`config.mk`:
```
export PLATFORM = ihp-sg13g2
export DESIGN_NAME = key_conditioner
export DESIGN_NICKNAME = d
export VERILOG_FILES = /design/src/rtl/key_conditioner.sv
export SDC_FILE = /design/constraint.sdc
export NUM_CORES = 1
export LEC_CHECK = 0
export CORE_UTILIZATION = 55
export CTS_CLUSTER_DIAMETER = 60
export CTS_CLUSTER_SIZE = 8
export DETAILED_ROUTE_END_ITERATION = 12
export DONT_BUFFER_PORTS = 1
export PLACE_DENSITY = 0.83
export SYNTH_ARGS = -nofsm -noshare
export SYNTH_HDL_FRONTEND = slang
export SYNTH_SLANG_ARGS = --single-unit
```
`constraint.sdc`:
```
create_clock -name clk -period 2.1 [get_ports clk]
set_clock_uncertainty 0.05 [all_clocks]
set_input_delay 0.21 -clock clk [delete_from_list [all_inputs] [get_ports clk]]
set_output_delay 0.21 -clock clk [all_outputs]
set_load 0.02 [all_outputs]
```
`src/rtl/key_conditioner.sv`:
```
`default_nettype none
// ============================================================================
//  key_conditioner : synchronise, debounce and pulse-decode active-low keys
//  Revision 1.0 - initial release
// ============================================================================
module key_conditioner #(
   parameter int NUM_KEYS        = 2,
   parameter int DEBOUNCE_CYCLES = 1_000_000,
   parameter int HOLD_CYCLES     = 50_000_000
) (
   input  logic                clk,
   input  logic                reset,
   input  logic [NUM_KEYS-1:0] key_n,
   output logic [NUM_KEYS-1:0] pressed,
   output logic [NUM_KEYS-1:0] press_pulse,
   output logic [NUM_KEYS-1:0] release_pulse,
   output logic [NUM_KEYS-1:0] long_press
);

   localparam int c_cnt_w  = $clog2(DEBOUNCE_CYCLES + 1);
   localparam int c_hold_w = $clog2(HOLD_CYCLES + 1);

   localparam logic [c_cnt_w-1:0]  c_cnt_one  = c_cnt_w'(1);
   localparam logic [c_cnt_w-1:0]  c_cnt_last = c_cnt_w'(DEBOUNCE_CYCLES - 1);
   localparam logic [c_hold_w-1:0] c_hold_one = c_hold_w'(1);
   localparam logic [c_hold_w-1:0] c_hold_max = c_hold_w'(HOLD_CYCLES);

   localparam logic [1:0] c_st_idle         = 2'd0;
   localparam logic [1:0] c_st_press_wait   = 2'd1;
   localparam logic [1:0] c_st_down         = 2'd2;
   localparam logic [1:0] c_st_release_wait = 2'd3;

   for (genvar g = 0; g < NUM_KEYS; g++) begin : g_key
      logic                r_sync1, r_sync2;
      logic                w_s;
      logic [1:0]          r_state, w_state_nxt;
      logic [c_cnt_w-1:0]  r_cnt, w_cnt_nxt;
      logic [c_hold_w-1:0] r_hold_cnt, w_hold_nxt;
      logic                r_long_done, w_long_done_nxt;
      logic                w_active;
      logic                r_pressed, w_pressed_nxt;
      logic                r_press_pulse, w_press_pulse_nxt;
      logic                r_release_pulse, w_release_pulse_nxt;
      logic                r_long_press, w_long_press_nxt;

      // Synchroniser idles at 1 so a reset looks like a released key
      always_ff @(posedge clk) begin
         if (reset) begin
            r_sync1 <= 1'b1;
            r_sync2 <= 1'b1;
         end else begin
            r_sync1 <= key_n[g];
            r_sync2 <= r_sync1;
         end
      end

      assign w_s      = ~r_sync2;
      assign w_active = (r_state == c_st_down) || (r_state == c_st_release_wait);

      always_ff @(posedge clk) begin
         if (reset) begin
            r_state         <= c_st_idle;
            r_cnt           <= '0;
            r_hold_cnt      <= '0;
            r_long_done     <= 1'b0;
            r_pressed       <= 1'b0;
            r_press_pulse   <= 1'b0;
            r_release_pulse <= 1'b0;
            r_long_press    <= 1'b0;
         end else begin
            r_state         <= w_state_nxt;
            r_cnt           <= w_cnt_nxt;
            r_hold_cnt      <= w_hold_nxt;
            r_long_done     <= w_long_done_nxt;
            r_pressed       <= w_pressed_nxt;
            r_press_pulse   <= w_press_pulse_nxt;
            r_release_pulse <= w_release_pulse_nxt;
            r_long_press    <= w_long_press_nxt;
         end
      end

      always_comb begin
         w_state_nxt = r_state;
         w_cnt_nxt   = r_cnt;
         case (r_state)
            c_st_idle: begin
               if (w_s) begin
                  w_state_nxt = c_st_press_wait;
                  w_cnt_nxt   = c_cnt_one;
               end
            end
            c_st_press_wait: begin
               if (!w_s) begin
                  w_state_nxt = c_st_idle;
                  w_cnt_nxt   = '0;
               end else if (r_cnt == c_cnt_last) begin
                  w_state_nxt = c_st_down;
               end else begin
                  w_cnt_nxt = r_cnt + c_cnt_one;
               end
            end
            c_st_down: begin
               if (!w_s) begin
                  w_state_nxt = c_st_release_wait;
                  w_cnt_nxt   = c_cnt_one;
               end
            end
            default: begin
               if (w_s) begin
                  w_state_nxt = c_st_down;
               end else if (r_cnt == c_cnt_last) begin
                  w_state_nxt = c_st_idle;
                  w_cnt_nxt   = '0;
               end else begin
                  w_cnt_nxt = r_cnt + c_cnt_one;
               end
            end
         endcase
      end

      // Hold timer saturates; the done flag makes long_press one-shot per press
      always_comb begin
         w_pressed_nxt       = (w_state_nxt == c_st_down) || (w_state_nxt == c_st_release_wait);
         w_press_pulse_nxt   = (r_state == c_st_press_wait) && w_s && (r_cnt == c_cnt_last);
         w_release_pulse_nxt = (r_state == c_st_release_wait) && !w_s && (r_cnt == c_cnt_last);
         w_long_press_nxt    = w_active && (r_hold_cnt == c_hold_max) && !r_long_done;
         w_long_done_nxt     = r_long_done || w_long_press_nxt;
         w_hold_nxt          = r_hold_cnt;
         if (w_press_pulse_nxt) begin
            w_hold_nxt = c_hold_one;
         end else if (w_active && (r_hold_cnt != c_hold_max)) begin
            w_hold_nxt = r_hold_cnt + c_hold_one;
         end
         if (w_state_nxt == c_st_idle) begin
            w_hold_nxt      = '0;
            w_long_done_nxt = 1'b0;
         end
      end

      assign pressed[g]       = r_pressed;
      assign press_pulse[g]   = r_press_pulse;
      assign release_pulse[g] = r_release_pulse;
      assign long_press[g]    = r_long_press;
   end

endmodule
`default_nettype wire

```
==> metrics, run 1 <==
P_leak=500 nW; Critical Path Most Common Cell=nor4_2; Seq cells post-synth=108; number of fill cells=945; vias=4311; CP max FO=7; pin count of the biggest net entering global routing=18; Metal4 Routed Length=612 um; CP Capture Point=g_key[0].r_hold_cnt[20]; Clk pin slew, worst setup/hold paths=0.04 ns; crit path kind=reg -> reg; CP Launch Type=register; RSZ-0062 raised after global routing=no; Area Growth Syn to Fin=9.02%; Fin Hold WS=0.0233 ns; Worst slew margin=0.831; DRC violations left=0; switching power=0.544 mW; final core utilization=0.613; die area=0.0301 mm^2; Crit. Startpoint=g_key[0].r_cnt[13]; Synth Cell Area=0.0105 mm^2; DR pass1 iterations=5; CP Buf/Inv Count=1; share of post-route cells with drive strength above 1=0.0608; post-route insts no fill=740; Tmin final=1.87 ns; post-place instance area=0.0110 mm^2; Cell Rows=36; r2r setup slk=0.23 ns; Max Slew Vio Count=0; sequential share of power=0.710; Int Pwr=3.38 mW; Tcrit/Tclk final=0.890; dpl hpwl=11.1 mm; most frequent cells in the layout=dfrbpq_1, tiehi, nor2_1; Max-cap violations=0; drt total wl=14.9 mm; initial antenna violation count=0; first-pass GRT wire length=25.1 mm; H-Tree Depth=4; CTS root buf=buf_4; GRT overflow=0; tap cells=0; CP arrival=2.05 ns; Worst path depth=7; Placer Congestion=0.457; slowest cell on the critical path=o21ai_1; endpoints failing setup=0; Antenna Diode Count=0; initial DRC count=262; Die X=173 um; post_cts resized=0; Netlist cell types=35; VDD IR max=0.00455 V; vias in the first global route=4281; Avg Synthesized Cell Area=16.7 um^2; Fin Setup TNS=0 ns; routed len/inst=20.1 um; Detail Route Antenna Nets=0; max-fanout violation count=1; crit-path leading delay family=simple AND/OR/NAND/NOR gates; crit end category=register; DIE HEIGHT=173 um; Synth area leader=dfrbpq_1; area of the core=0.0187 mm^2; design area=0.0115 mm^2; I/O pin cnt=12; Yosys warnings=1; switching share of power=0.139; status=finished, violations left; top cells by area, synth=dfrbpq_1, xor2_1, nor2_1; register area share after synthesis=0.502; later-pin clock latency in the skew report=0.35 ns; Combinational Power Share=0.020; hold depth=3; Max Buffers Root-to-Sink=2; FF-to-FF End=g_key[0].r_hold_cnt[20]; Worst Max-Slew Pin Slew=0.423 ns; post-synth top area share=0.502; Inserted Clock Buffers=17; TritonCTS Sinks=108; cells after synthesis=630; Max Fclk=535 MHz; worst hold path type=in -> reg; IO buf count=0; WL Metal3=5.87 mm; vias per cell=5.83; aggregate global-route resource usage=0.0696; Setup WS post-layout=0.231 ns; total power=3.92 mW; nets@finish=742; Fin. Hold Viols=0; CP Data Required Time=2.28 ns; Clock Power Share=0.271; placed cells=714; r2r worst-path depth=7; CTS tree=built; slowest stage delay, CP=0.34 ns; WL Metal2=8.42 mm; Starting Density=0.562; pre-CTS setup slack=0.244 ns; reg-to-reg startpoint=g_key[0].r_cnt[13]; PwrDens=341 mW/mm^2; failing checks=max-fanout violations; crit path cell chain=nor4_2 > nand4_1 > nor4_2 > a21oi_2 > o21ai_1 > buf_2 > nor2_2
## routing by layer
layer   up-vias  share of wire  track usage
Metal5        -        0.00027            0
Metal2     1863           0.56        0.193
Metal4        2          0.041     0.000448
Metal1     2312              -            -
Metal3      134           0.39       0.0962
## area by class of cell
class | count | area [um^2] | share of cell area
Clock buffer | 17 | 392 | 0.0341
Sequential cell | 108 | 5290 | 0.460
Multi-Input combinational cell | 455 | 4660 | 0.406
Clock inverter | 4 | 21.8 | 0.00189
Inverter | 22 | 120 | 0.0104
Timing Repair Buffer | 26 | 221 | 0.0193
Tie cell | 108 | 784 | 0.0682
## logic make-up (layout without fill, tap and decap cells)
family,after synthesis,in the layout,share of synthesized area
AOI/OAI and AO/OA,37,37,0.0348
xor gates and xnor gates,79,79,0.109
buffers and inverters,66,69,0.0551
DFF,108,108,0.502
muxes,1,1,0.00172
other,1,108,0.000689
and+or+nand+nor,338,338,0.297
## Yosys cell counts, drive strengths merged
master,n
nor2,109
dfrbpq,108
xor2,57
buf,44
nand3,44
nand4,37
nand2,34
nor4,25
inv,22
xnor2,22
nor3,18
a21oi,15
o21ai,14
and2,13
nand2b,13
nor2b,13
or2,11
and4,8
and3,6
a21o,4
or4,4
a22oi,3
or3,2
a221oi,1
mux2,1
nand3b,1
tiehi,1
## flip-flops by register name, indices dropped and copies added (netlist names)
register               cells
g_key.r_hold_cnt          52
g_key.r_cnt               40
g_key.r_state              4
g_key.r_long_done          2
g_key.r_long_press         2
g_key.r_press_pulse        2
g_key.r_release_pulse      2
g_key.r_sync1              2
g_key.r_sync2              2
## power groups by stage
stage / logic, mW / clock network (mW) / registers [mW]
3_3_place_gp: 0.0631 / 0 / 2.81
2_1_floorplan: 0.0633 / 0 / 2.81
5_1_grt: 0.0885 / 1.16 / 2.78
6_report: 0.0766 / 1.06 / 2.78
3_5_place_dp: 0.0648 / 0 / 2.82
4_1_cts: 0.0716 / 1.09 / 2.78
## tightest hold or removal path: stages
cell and delay [ns]:
nor2b_1 0.03, a22oi_1 0.08, o21ai_1 0.06
## repair_timing
item	CTS	global route
hold buffers	3	0
setup buffers	0	0
endpoints found under the hold margin	18	0
## how the worst min path moves through the flow
stage,from,endpoint,slack (ns)
5_1_grt,reset,g_key[1].r_cnt[17],0.01
2_1_floorplan,g_key[1].r_long_done,g_key[1].r_long_press,0.20
4_1_cts,reset,g_key[1].r_cnt[17],0.01
3_5_place_dp,g_key[1].r_sync1,g_key[1].r_sync2,0.22
6_report,reset,g_key[1].r_cnt[17],0.02
3_3_place_gp,g_key[0].r_long_done,g_key[0].r_long_press,0.21
(Power assumes the default switching activity.)
==> run 2: changes to the inputs <==
CORE_UTILIZATION = 45   (was 55)
PLACE_DENSITY = 0.72   (was 0.83)
==> run 2 against run 1 <==
  * The run still ends with max-fanout violations unresolved
  * Cell count grew 0.14%
  * Global-route usage shrank 1.0 points
  * Worst setup slack gained 0.024 ns
  * Combinational power grew 4.3%
  * Via count shrank 1.5%
  * Sequential power is essentially flat
  * Clock power grew 61%
  * Sequential share of layout area shrank 1.6 points
  * Die area grew 18%
  * Register-to-register slack gained 0.02 ns
  * Count of clock-buffer cells in the layout is the same
  * Design area grew 3.6%
  * Highest routed layer is now Metal4
==> metrics, run 2 (synthesized netlist as in run 1, its figures left out) <==
Placer Congestion=0.449; failing checks=max-fanout violations; P_leak=752 nW; switching share of power=0.138; most frequent cells in the layout=dfrbpq_1, tiehi, nor2_1; Worst slew margin=0.832; max FFs per register=52; Fin Setup TNS=0 ns; vias=4246; placed cells=714; dpl hpwl=11.0 mm; hold path startpoint=reset; initial antenna violation count=0; status=finished, violations left; Area Growth Syn to Fin=13.0%; pin count of the biggest net entering global routing=17; Inserted Clock Buffers=17; Starting Density=0.457; vias in the first global route=4272; Clk pin slew, worst setup/hold paths=0.03 ns; first-pass GRT wire length=25.2 mm; share of post-route cells with drive strength above 1=0.0607; CP Launch Type=register; drt total wl=14.8 mm; RSZ-0062 raised after global routing=no; crit end category=register; Tcrit/Tclk final=0.879; aggregate global-route resource usage=0.0592; H-Tree Depth=4; later-pin clock latency in the skew report=0.30 ns; CTS tree=built; Max Slew Vio Count=0; routed len/inst=19.9 um; die area=0.0354 mm^2; worst hold path type=in -> reg; endpoints failing setup=0; design area=0.0119 mm^2; reg-to-reg startpoint=g_key[0].r_cnt[13]; Worst Max-Slew Pin Slew=0.422 ns; crit path kind=reg -> reg; Setup WS post-layout=0.255 ns; Metal4 Routed Length=283 um; Die X=188 um; pre-CTS setup slack=0.275 ns; Detail Route Antenna Nets=0; setup bufs post-CTS=0; vias per cell=5.73; Antenna Diode Count=0; final core utilization=0.516; number of fill cells=1283; post_cts resized=0; Max Fclk=542 MHz; DRC violations left=0; Largest regs=g_key.r_hold_cnt (52), g_key.r_cnt (40), g_key.r_state (4); Clock Power Share=0.374; max-fanout violation count=1; Largest Register=g_key.r_hold_cnt; post-place instance area=0.0111 mm^2; DIE HEIGHT=188 um; CP Data Required Time=2.23 ns; CP max FO=8; CTS root buf=buf_8; WL Metal3=6.01 mm; r2r worst-path depth=7; tap cells=0; Max-cap violations=0; TritonCTS Sinks=108; sequential share of power=0.609; Cell Rows=40; nets@finish=743; CP arrival=1.97 ns; switching power=0.632 mW; GRT overflow=0; VDD IR max=0.00426 V; initial DRC count=259; Fin. Hold Viols=0; Max Buffers Root-to-Sink=2; PwrDens=385 mW/mm^2; Crit. Startpoint=g_key[0].r_cnt[13]; DR pass1 iterations=4; IO buf count=0; Tmin final=1.85 ns; I/O pin cnt=12; hold depth=3; Int Pwr=3.95 mW; Combinational Power Share=0.017; post-route insts no fill=741; area of the core=0.0231 mm^2; WL Metal2=8.48 mm
-- run 2: changes by cell type in the layout (fill, tap and decap cells not counted), sizes merged --
cell,before,now
dlygate4sd3,3,4
-- run 2: final timing paths --
| kind | endpoint | slack (ns) |
|---|---|---|
| hold / removal | g_key[1].r_cnt[17] | 0.04 |
| setup / recovery | g_key[0].r_hold_cnt[24] | 0.25 |
| hold reg to reg | g_key[0].r_long_press | 0.22 |
| setup reg to reg | g_key[0].r_hold_cnt[24] | 0.25 |
-- run 2: critical path, cell delays in order (launching register included) --
cell and delay (ns):
dfrbpq_1 0.22, nor4_2 0.14, nand4_1 0.26, nor4_2 0.33
a21oi_2 0.12, o21ai_1 0.36, buf_8 0.20, nor2_2 0.04
-- run 2: stage by stage --
stage | power, mW | hold slack (ns)
floorplan | 2.88 | 0.199
global placement | 2.88 | 0.211
detailed placement | 2.88 | 0.216
CTS | 4.62 | 0.0374
global route | 4.70 | 0.0373
finish | 4.58 | 0.0449
-- run 2: power by group through the flow --
| stage | clock network [mW] | logic (mW) | registers, mW |
|---|---|---|---|
| finish | 1.71 | 0.0799 | 2.79 |
| CTS | 1.75 | 0.0756 | 2.79 |
| global route | 1.82 | 0.0919 | 2.79 |
| detailed placement | 0 | 0.0675 | 2.82 |
| global placement | 0 | 0.0664 | 2.82 |
| floorplan | 0 | 0.0633 | 2.81 |
-- run 2: what timing repair did --
| action | 4_1_cts | 5_1_grt |
|---|---|---|
| hold buffers | 4 | 0 |
| setup endpoints to repair | 0 | 0 |
| endpoints found under the hold margin | 15 | 0 |
-- run 2: layer usage --
metal | up-vias | global-route usage | share of wire
Metal1 | 2326 | - | -
Metal2 | 1860 | 0.158 | 0.57
Metal3 | 60 | 0.0867 | 0.41
Metal4 | 0 | 0.000377 | 0.019
Metal5 | - | 0 | 0
-- run 2: cell type report --
class | count | area (um^2) | area share
Clock buffer | 17 | 749 | 0.0629
Clock inverter | 4 | 21.8 | 0.00183
Inverter | 22 | 120 | 0.0101
Multi-Input combinational cell | 455 | 4660 | 0.391
Sequential cell | 108 | 5290 | 0.444
Tie cell | 108 | 784 | 0.0658
Timing Repair Buffer | 27 | 281 | 0.0236
==> run 3: changes to the inputs <==
CTS_BUF_LIST = sg13g2_buf_8   (was not set)
SETUP_SLACK_MARGIN = 0.05   (was not set)
==> run 3 against run 2 <==
  * The flow still finishes with violations (max-fanout violations)
  * Sequential share of layout area rose by 1.3 points
  * Global-route usage about the same
  * Cell count down 0.13%
  * Register-to-register slack barely moved
  * Worst setup slack better by 0.010 ns
  * Clock power fell by 37%
  * Utilization decreased by 1.5 points
  * Maximum frequency up 0.56%
  * Die area unchanged
  * Design area fell by 2.9%
  * Via count rose by 0.40%
  * Wire length is 0.35% higher
  * Largest cell class unchanged
  * Largest power group unchanged
==> metrics, run 3 (synthesized netlist as in run 1, its figures left out) <==
crit path kind=reg -> reg; Worst Max-Slew Pin Slew=0.422 ns; max FFs per register=52; Max Buffers Root-to-Sink=2; CP Launch Type=register; tap cells=0; drt total wl=14.8 mm; max-fanout violation count=1; P_leak=761 nW; H-Tree Depth=4; VDD IR max=0.00256 V; failing checks=max-fanout violations; initial DRC count=270; endpoints failing setup=0; Die X=188 um; post-place instance area=0.0111 mm^2; Clk pin slew, worst setup/hold paths=0.03 ns; CP Data Required Time=2.17 ns; CTS tree=built; Starting Density=0.457; nets@finish=742; Cell Rows=40; DR pass1 iterations=4; number of fill cells=1317; Inserted Clock Buffers=17; area of the core=0.0231 mm^2; most frequent cells in the layout=dfrbpq_1, tiehi, nor2_1; pin count of the biggest net entering global routing=20; Fin. Hold Viols=0; IO buf count=0; CP arrival=1.90 ns; dpl hpwl=11.0 mm; RSZ-0062 raised after global routing=no; Tmin final=1.83 ns; first-pass GRT wire length=25.1 mm; PwrDens=341 mW/mm^2; Detail Route Antenna Nets=0; DRC violations left=0; Largest regs=g_key.r_hold_cnt (52), g_key.r_cnt (40), g_key.r_state (4); routed len/inst=20.0 um; Placer Congestion=0.449; Fin Setup TNS=0 ns; status=finished, violations left; share of post-route cells with drive strength above 1=0.0608; vias=4263; aggregate global-route resource usage=0.0587; design area=0.0116 mm^2; TritonCTS Sinks=108; worst hold path type=in -> reg; post_cts resized=0; DIE HEIGHT=188 um; CP max FO=8; later-pin clock latency in the skew report=0.23 ns; Reg area=0.00529 mm^2; vias in the first global route=4253; Worst slew margin=0.832; I/O pin cnt=12; vias per cell=5.76; Max-cap violations=0; CTS root buf=buf_8; initial antenna violation count=0; crit end category=register; Largest Register=g_key.r_hold_cnt; Antenna Diode Count=0; Tcrit/Tclk final=0.874; GRT overflow=0; die area=0.0354 mm^2; Area Growth Syn to Fin=9.69%; Max Fclk=545 MHz; Max Slew Vio Count=0; Multi-input gate area=0.00466 mm^2
==> run 3: power by group <==
group	total (mW)	switching [mW]	internal, mW
registers	2.79	0.00466	2.78
clock network	1.08	0.480	0.596
logic	0.0791	0.0580	0.0210
total	3.94	0.542	3.40
==> run 3: per-layer routing <==
metal	global-route usage	vias up	wire, um
Metal5	0	-	0
Metal4	0	0	305
Metal1	-	2319	-
Metal2	0.157	1871	8440
Metal3	0.0860	73	6090
==> run 3: critical path, cell delays in order (launching register included) <==
cell,delay (ns)
dfrbpq_1,0.21
nor4_2,0.16
nand4_1,0.26
nor4_2,0.32
a21oi_2,0.12
o21ai_1,0.36
buf_8,0.20
nor2_2,0.04
==> run 3: layout make-up <==
class	count	area share
inverter	22	0.0104
clock buffer	17	0.0347
timing repair buffer	26	0.0245
tie	108	0.0678
clock inverter	4	0.00188
multi-input combinational	455	0.403
sequential	108	0.458
==> run 3: per-stage QoR <==
step | power [mW] | setup WS, ns | utilization | hold WS, ns | cells
2_1_floorplan | 2.88 | 0.639 | - | 0.199 | 737
3_5_place_dp | 2.88 | 0.275 | 0.479 | 0.216 | 714
3_3_place_gp | 2.88 | 0.308 | 0.479 | 0.211 | 714
4_1_cts | 3.96 | 0.261 | 0.500 | 0.00365 | 738
5_1_grt | 4.05 | 0.104 | 0.501 | 0.00949 | 740
6_report | 3.94 | 0.265 | 0.501 | 0.0124 | 740
==> run 3: repair_timing <==
item | CTS | global route
setup buffers | 0 | 0
hold buffers | 3 | 2
endpoints found under the setup margin | 0 | 0
endpoints found under the hold margin | 3 | 3
==> run 3: path summary, 6_finish.rpt <==
check	from	end	slack, ns	cells past startpoint
worst min-delay path	reset	g_key[1].r_long_press	0.01	1
worst max-delay path	g_key[0].r_cnt[8]	g_key[0].r_hold_cnt[24]	0.27	7
worst min register to register	g_key[0].r_long_done	g_key[0].r_long_press	0.22	1
worst max register to register	g_key[0].r_cnt[8]	g_key[0].r_hold_cnt[24]	0.27	7
